**src/rtl/pwm_capture.sv**
```systemverilog
// ---------------------------------------------------------------------------
// pwm_capture
//
// Measures the high time and the rise-to-rise period of an asynchronous PWM
// input in clk cycles. pwm_in passes through a two-flop synchroniser and an
// edge detector. A four-state FSM counts cycles between qualifying edges. If
// no expected edge arrives within TIMEOUT cycles, the FSM reports a stuck
// level instead of a measurement.
//
// Optional feature: define PWM_CAPTURE_GLITCH_FILTER_EN to insert a
// three-sample glitch filter after the synchroniser. The filter ignores
// pulses shorter than 3 clk and adds 2 clk of edge latency.
//
// Parameters
//   TIMEOUT       cycles without an expected edge before a stuck-level result
//                 is reported (legal range 4..16'hFFFF)
// Ports
//   clk           sole clock, rising edge
//   reset         asynchronous, active-low reset
//   pwm_in        PWM waveform under measurement, asynchronous to clk
//   enable        measurement enable, synchronous to clk
//   high_count    high cycles of the last complete period
//   period_count  cycles of the last complete period, rise to rise
//   meas_valid    one-cycle pulse when high_count/period_count update
//   timeout       sticky stuck-level flag, cleared by the next real period
//   stuck_level   pwm level at the last timeout
// ---------------------------------------------------------------------------
module pwm_capture #(
  parameter logic [15:0] TIMEOUT = 16'hFFFF
) (
  input  logic        clk,
  input  logic        reset,
  input  logic        pwm_in,
  input  logic        enable,
  output logic [15:0] high_count,
  output logic [15:0] period_count,
  output logic        meas_valid,
  output logic        timeout,
  output logic        stuck_level
);

  typedef enum logic [1:0] {
    IDLE      = 2'd0,
    WAIT_RISE = 2'd1,
    MEAS_HIGH = 2'd2,
    MEAS_LOW  = 2'd3
  } state_t;

  state_t      state;
  logic [15:0] cnt;
  logic [15:0] cnt_inc;
  logic [15:0] hi_lat;

  logic pwm_meta;
  logic pwm_s;
  logic pwm_lvl;   // level seen by the edge detector (filtered or not)
  logic pwm_d;
  logic rise;
  logic fall;
  logic edge_hit;  // the edge the current state is waiting for

  // NOTE: every flop here uses non-blocking assignment, so all registers
  // update together at the clock edge.
  always_ff @(posedge clk or negedge reset) begin
    if (!reset) begin
      pwm_meta <= 1'b0;
      pwm_s    <= 1'b0;
    end else begin
      pwm_meta <= pwm_in;
      pwm_s    <= pwm_meta;
    end
  end

`ifdef PWM_CAPTURE_GLITCH_FILTER_EN
  logic [1:0] pwm_hist;
  logic       pwm_filt;

  // The output follows pwm_s as soon as three consecutive samples agree:
  // the current pwm_s and its two previous values.
  always_ff @(posedge clk or negedge reset) begin
    if (!reset) begin
      pwm_hist <= 2'b00;
      pwm_filt <= 1'b0;
    end else begin
      pwm_hist <= {pwm_hist[0], pwm_s};
      pwm_filt <= pwm_lvl;
    end
  end

  assign pwm_lvl = ((pwm_s == pwm_hist[0]) && (pwm_s == pwm_hist[1])) ? pwm_s : pwm_filt;
`else
  assign pwm_lvl = pwm_s;
`endif

  always_ff @(posedge clk or negedge reset) begin
    if (!reset) pwm_d <= 1'b0;
    else        pwm_d <= pwm_lvl;
  end

  assign rise     = pwm_lvl & ~pwm_d;
  assign fall     = ~pwm_lvl & pwm_d;
  assign edge_hit = (state == MEAS_HIGH) ? fall : rise;
  assign cnt_inc  = (cnt == 16'hFFFF) ? cnt : cnt + 16'd1;  // saturating

  always_ff @(posedge clk or negedge reset) begin
    if (!reset) begin
      state        <= IDLE;
      cnt          <= '0;
      hi_lat       <= '0;
      high_count   <= '0;
      period_count <= '0;
      meas_valid   <= 1'b0;
      timeout      <= 1'b0;
      stuck_level  <= 1'b0;
    end else begin
      // NOTE: meas_valid defaults low every cycle, so it is only a one-cycle
      // pulse where a branch below sets it.
      meas_valid <= 1'b0;
      if (!enable) begin
        state <= IDLE;
      end else if (state == IDLE) begin
        state <= WAIT_RISE;
        cnt   <= '0;
      end else if (edge_hit) begin
        // An expected edge takes priority over a coincident timeout.
        case (state)
          WAIT_RISE: begin
            cnt   <= 16'd1;
            state <= MEAS_HIGH;
          end
          MEAS_HIGH: begin
            hi_lat <= cnt;
            cnt    <= cnt_inc;
            state  <= MEAS_LOW;
          end
          MEAS_LOW: begin
            high_count   <= hi_lat;
            period_count <= cnt;
            meas_valid   <= 1'b1;
            timeout      <= 1'b0;
            cnt          <= 16'd1;
            state        <= MEAS_HIGH;
          end
          default: state <= IDLE;
        endcase
      end else if (cnt == TIMEOUT) begin
        high_count   <= pwm_lvl ? TIMEOUT : 16'd0;
        period_count <= TIMEOUT;
        meas_valid   <= 1'b1;
        timeout      <= 1'b1;
        stuck_level  <= pwm_lvl;
        cnt          <= '0;
        state        <= WAIT_RISE;
      end else begin
        cnt <= cnt_inc;
      end
    end
  end

endmodule

```
**config.mk**
```make
export PLATFORM = ihp-sg13g2
export DESIGN_NAME = pwm_capture
export DESIGN_NICKNAME = d
export VERILOG_FILES = /design/src/rtl/pwm_capture.sv
export SDC_FILE = /design/constraint.sdc
export NUM_CORES = 1
export LEC_CHECK = 0
export ABC_AREA = 1
export BUFFER_PORTS_ARGS = -buffer_cell sg13g2_buf_1
export CAP_MARGIN = 20
export CORE_ASPECT_RATIO = 1.1
export CORE_MARGIN = 18
export CORE_UTILIZATION = 41
export DETAILED_ROUTE_END_ITERATION = 16
export PLACE_DENSITY_LB_ADDON = 0.2
export SETUP_SLACK_MARGIN = 0.3
export SYNTH_ARGS = -nofsm -noshare
export SYNTH_HDL_FRONTEND = slang
export SYNTH_SLANG_ARGS = --single-unit
```
**constraint.sdc**
```tcl
create_clock -name clk -period 2.4 [get_ports clk]
set_clock_uncertainty 0.05 [all_clocks]
set_input_delay 0.24 -clock clk [delete_from_list [all_inputs] [get_ports clk]]
set_output_delay 0.24 -clock clk [all_outputs]
set_load 0.02 [all_outputs]
```
==> results of run 1 <==
==> cell type report <==
class	instances	area [um2]
clock buffers	17	392
clock inverters	8	43.5
fillers	896	7420
inverters	41	223
multi-input cells	283	2330
flip-flops and latches	72	3530
repair buffers	91	675
==> worst paths after layout <==
path,depth (start not counted),endpoint,slack (ns),startpoint
worst max-delay path,12,high_count[9],0.44,cnt[1]
worst min-delay path,3,state[0],0.08,enable
worst max register to register,12,high_count[9],0.44,cnt[1]
worst min register to register,0,pwm_lvl,0.14,pwm_meta
max in group asynchronous,3,period_count[9],1.56,reset
min in group asynchronous,1,cnt[7],0.20,reset
==> metal layers <==
| layer | vias up | track usage (%) | part of all wire, % |
|---|---|---|---|
| Metal3 | 70 | 9.71 | 43 |
| Metal1 | 1548 | - | - |
| Metal2 | 1256 | 16.6 | 55 |
| Metal4 | 8 | 0 | 2.1 |
| Metal5 | - | 0 | 0.16 |
==> Yosys cell counts <==
master and instances:
and2_1 1, dfrbpq_1 72, nor2_1 10, nand3_1 34
inv_1 41, buf_1 16, nor4_1 1, nand2_1 172
nand2_2 3, nor3_2 3, o21ai_1 38, buf_2 4
a21oi_1 4, xnor2_1 10, nand4_1 4, nand2b_1 3
==> power by group <==
part | internal (uW) | switching [uW] | total, uW
Combinational | 113 | 239 | 351
Sequential | 1850 | 53.8 | 1900
Clock | 512 | 333 | 846
Total | 2470 | 625 | 3100
==> through the flow <==
step           hold WS [ns]  power (uW)  cell area (um2)  setup slack, ns  utilization [%]
6_report             0.0818        3100             7190            0.442             49.2
5_1_grt              0.0710        3230             7190            0.272             49.2
4_1_cts              0.0689        3130             7100            0.302             48.6
3_5_place_dp          0.136        2280             6650            0.320             45.5
3_3_place_gp          0.135        2270             6650            0.398             45.5
2_1_floorplan         0.134        2120             6230            0.561                -
==> repair_timing <==
item,CTS,global route
endpoints found under the setup margin,0,42
hold buffers,1,0
endpoints found under the hold margin,1,0
setup buffers,0,11
gates resized for setup,0,5
==> critical path, cell delays in order, from the launching register on <==
cell	delay, ns
dfrbpq_1	0.22
nand2_2	0.09
nor3_2	0.13
nand4_1	0.18
nor3_2	0.15
nand4_1	0.17
nor3_2	0.16
nand3_1	0.17
nand2_2	0.11
nand2_2	0.13
buf_1	0.17
nand2_1	0.06
nand2_1	0.05
==> sequential cells by signal, summed over array words and instances, names as in the netlist <==
register,flops
cnt,16
hi_lat,16
high_count,16
meas_valid,1
period_count,16
pwm_d,1
pwm_lvl,1
pwm_meta,1
state,2
stuck_level,1
timeout,1
==> cells by family after synthesis <==
| family | Yosys count | synth area share [%] |
|---|---|---|
| simple gates | 231 | 28.9 |
| flops | 72 | 56.6 |
| buf+inv | 61 | 6.03 |
| compound gates | 42 | 6.12 |
| xor+xnor | 10 | 2.33 |
==> reports/results.ini, run 1 <==
[timing]
rsz0062_at_grt = true
drv_fanout = 1
setup_violations = 0
max_freq_mhz = 511
timing_hold_violations_final = 0
tns_ns = 0
tightest_slew_ns = 0.354
slew_viol_final = 0
slew_headroom_pct = 85.9
period_needed_ns = 1.96
post-route-period-util_pct = 81.6

[detailed_routing]
drtPass1Iterations = 4
postRouteWirelength_mm = 11.1
wl_metal4_um = 236
viasPerCell = 5.63
routedWlPerCell_um = 21.6
postRouteAntennaNets = 0
num_vias = 2882
wl_metal3_mm = 4.74
drtIter0Drc = 152
drc_errors = 0
metal2Wirelength_mm = 6.06

[power]
p_per_area_nw_per_um2 = 430
p_leak_uw = 0.489
max-vdd-ir-drop_mv = 10.4

[cells_and_area]
final_cells = 512
final_common_cell = nand2_1
syn2layout_area_growth_pct = 15.5
nets = 510
layout_common_cells = 172 x nand2_1, 87 x buf_1, 71 x dfrbpq_1, 49 x inv_1, 38 x o21ai_1
drive_gt1_share_pct = 5.47
num_antenna_cells = 0

[outcome]
violations = fanout limit
status = complete, but fails checks

[floorplanning]
dieArea_um2 = 25400
nWellTaps = 0
ios = 39
die_h_um = 165
initial_core_util_pct = 42.6
die_x_um = 154
num_rows = 33
fp.coreArea_um2 = 14600

[setup_path]
endpoint_kind = flop
critPathKind = reg2reg
cp_max_fo = 7
worstPathRequired_ns = 2.57
worstPathArrival_ns = 2.13
start_kind = flop

[synthesis]
ys_seq_area_share_pct = 56.6
avgSynthCellArea_um2 = 15.0
netlist_instances = 416
ys_warn_count = 1
synthTopCellsByArea = dfrbpq_1 57%, nand2_1 20%, o21ai_1 5.5%
synth.top_cell.area_share_pct = 56.6
ys_ff_latch = 72
synth_nets = 420
netlist_area_um2 = 6230
synth.distinct_cells = 16
synth_area_leader_cell = dfrbpq_1

[clock_tree]
numCtsBuffers = 17
clock_path_buffers = 2
cts_root_buffer = buf_4
cts_tree = built
clock-sinks = 72
clk_pin_slew_ns = 0.03
cts_htree_levels = 4
clock_latency_ns = 0.34

[global_route]
grt_pass1_wl_mm = 17.9
grt_overflow = 0
antenna_found_initial = 0
grt_pass1_vias = 2847
grt_max_degree = 17
grt_util_all_layers_pct = 6.35

[min_path]
hold_path_class = in2reg

[placed_design]
gp_congestion = 0.461
hpwl_mm = 8.38
dp_cells = 475
io_buffers = 38

[job]
cap_violations = 0

(Power assumes the default switching activity.)
==> run 2, diff against run 1 <==
==> constraint.sdc (replaced) <==
create_clock -name clk -period 1.59 [get_ports clk]
set_clock_uncertainty 0.05 [all_clocks]
set_input_delay 0.159 -clock clk [delete_from_list [all_inputs] [get_ports clk]]
set_output_delay 0.159 -clock clk [all_outputs]
set_load 0.02 [all_outputs]
==> reports/results.ini, run 2 (synthesis results as in run 1) <==
[setup_path]
cp_max_fo = 7
endpoint_kind = flop
r2r-start = cnt[1]
cp-startpoint = cnt[1]
start_kind = flop
critPathKind = reg2reg
worstPathArrival_ns = 1.81
r2r_setup_slack_ns = -0.06
reg2reg_to = high_count[8]
ff2ff_path_depth = 13
worstPathRequired_ns = 1.76

[cells_and_area]
syn2layout_area_growth_pct = 32.7
seq_area_um2 = 3530
utilization_pct = 56.6
layout_common_cells = 97 x nand2_2, 86 x buf_1, 78 x nand2_1, 69 x dfrbpq_1, 46 x inv_1
final_cells = 541
multi_input_area_um2 = 2690
drive_gt1_share_pct = 29.6
fillers = 817
num_antenna_cells = 0
final_common_cell = nand2_2
nets = 532
finalInstanceArea_um2 = 8270

[placed_design]
hpwl_mm = 8.48
io_buffers = 38
gp_congestion = 0.453
placed_area_um2 = 7030
dp_cells = 499

[timing]
post-route-period-util_pct = 104
period_needed_ns = 1.65
tns_ns = -1.36
tightest_slew_ns = 0.431
setup_violations = 32
slew_viol_final = 0
timing_hold_violations_final = 0
fin_ws_ns = -0.0563
slew_headroom_pct = 82.8
rsz0062_at_grt = true
drv_fanout = 1
max_freq_mhz = 607

[job]
cap_violations = 0

[detailed_routing]
drtPass1Iterations = 4
num_vias = 2932
postRouteAntennaNets = 0
postRouteWirelength_mm = 11.5
routedWlPerCell_um = 21.2
viasPerCell = 5.42
drtIter0Drc = 195
drc_errors = 0

[outcome]
status = complete, but fails checks
violations = fanout limit, setup timing

[floorplanning]
nWellTaps = 0
fp.coreArea_um2 = 14600
die_x_um = 154
die_h_um = 165
num_rows = 33
dieArea_um2 = 25400
initial_core_util_pct = 42.6
ios = 39

[power]
p_int_uw = 3870
seqPwrFrac_pct = 59.2
switching_power_uw = 1010
clkPwrFrac_pct = 27.3
power_uw = 4880
p_per_area_nw_per_um2 = 591
p_leak_uw = 0.450
swShare_pct = 20.7
p_comb_share_pct = 13.5
max-vdd-ir-drop_mv = 9.02

[clock_tree]
numCtsBuffers = 17
cts_tree = built
clock-sinks = 72
clk_pin_slew_ns = 0.03
clock_path_buffers = 2
clock_latency_ns = 0.33
cts_root_buffer = buf_4
cts_htree_levels = 4

[global_route]
grt_pass1_wl_mm = 18.4
grt_pass1_vias = 2968
grt_util_all_layers_pct = 6.44
antenna_found_initial = 0
grt_max_degree = 17
grt_overflow = 0

[min_path]
hold-path-cell-count = 4
min_to = cnt[15]
hold_path_class = in2reg
hp-start = enable

## run 2: cell types whose count changed in the layout (fill, tap and decap cells not counted), moves of 3 or more
cell | before | now
nand2_1 | 172 | 78
buf_2 | 3 | 12
buf_8 | 16 | 27
nor2_1 | 9 | 6
inv_1 | 49 | 46
nor2_2 | 1 | 4
buf_16 | 0 | 7
nand2_2 | 3 | 97
## run 2: area by class of cell
cell class | instances | area share, %
Clock buffer | 24 | 5.36
Clock inverter | 8 | 0.527
Inverter | 41 | 2.81
Multi-Input combinational cell | 283 | 32.6
Sequential cell | 72 | 42.7
Timing Repair Buffer | 113 | 16.0
## run 2: worst max path at each step
stage	to	slack (ns)	cells after the start
floorplan	high_count[12]	-0.25	12
global placement	period_count[11]	-0.006	13
detailed placement	period_count[14]	-0.04	13
CTS	period_count[14]	-0.02	13
global route	high_count[6]	-0.18	13
finish	high_count[8]	-0.06	13
## run 2: power groups by stage
| stage | clock network [uW] | logic, uW | registers [uW] |
|---|---|---|---|
| final | 1330 | 661 | 2890 |
| after global routing | 1450 | 730 | 2920 |
| after CTS | 1370 | 630 | 2890 |
| after detailed placement | 0 | 578 | 2900 |
| after global placement | 0 | 570 | 2890 |
| after floorplan | 0 | 189 | 3030 |
## run 2: repair_timing
action,4_1_cts,5_1_grt
gates cloned,0,0
hold buffers,2,0
endpoints found under the hold margin,2,0
setup buffers,5,3
setup endpoints to repair,53,68
pin swaps,2,2
gates resized for setup,62,53
## run 2: worst max-delay path, cell delays in order, from the launching register on
cell and delay, ns:
dfrbpq_2 0.19, nand2_2 0.06, nor3_2 0.10, nand4_1 0.15, nor3_2 0.11, nand4_1 0.15, nor3_2 0.11, nand3_1 0.16
nand2_2 0.09, nand2_2 0.09, buf_8 0.12, buf_16 0.08, nand2_2 0.03, nand2_1 0.04
## run 2: stage by stage
step / hold WS [ns] / setup WS (ns)
floorplan: 0.134 / -0.249
global placement: 0.135 / -0.00599
detailed placement: 0.134 / -0.0420
CTS: 0.0545 / -0.0189
global route: 0.0781 / -0.180
finish: 0.0822 / -0.0563
## run 2: routing by layer
| layer | wire [um] | GRT usage, % | vias to the layer above |
|---|---|---|---|
| Metal1 | - | - | 1608 |
| Metal2 | 6680 | 17.8 | 1274 |
| Metal3 | 4620 | 9.14 | 50 |
| Metal4 | 191 | 0 | 0 |
| Metal5 | 0 | 0 | - |
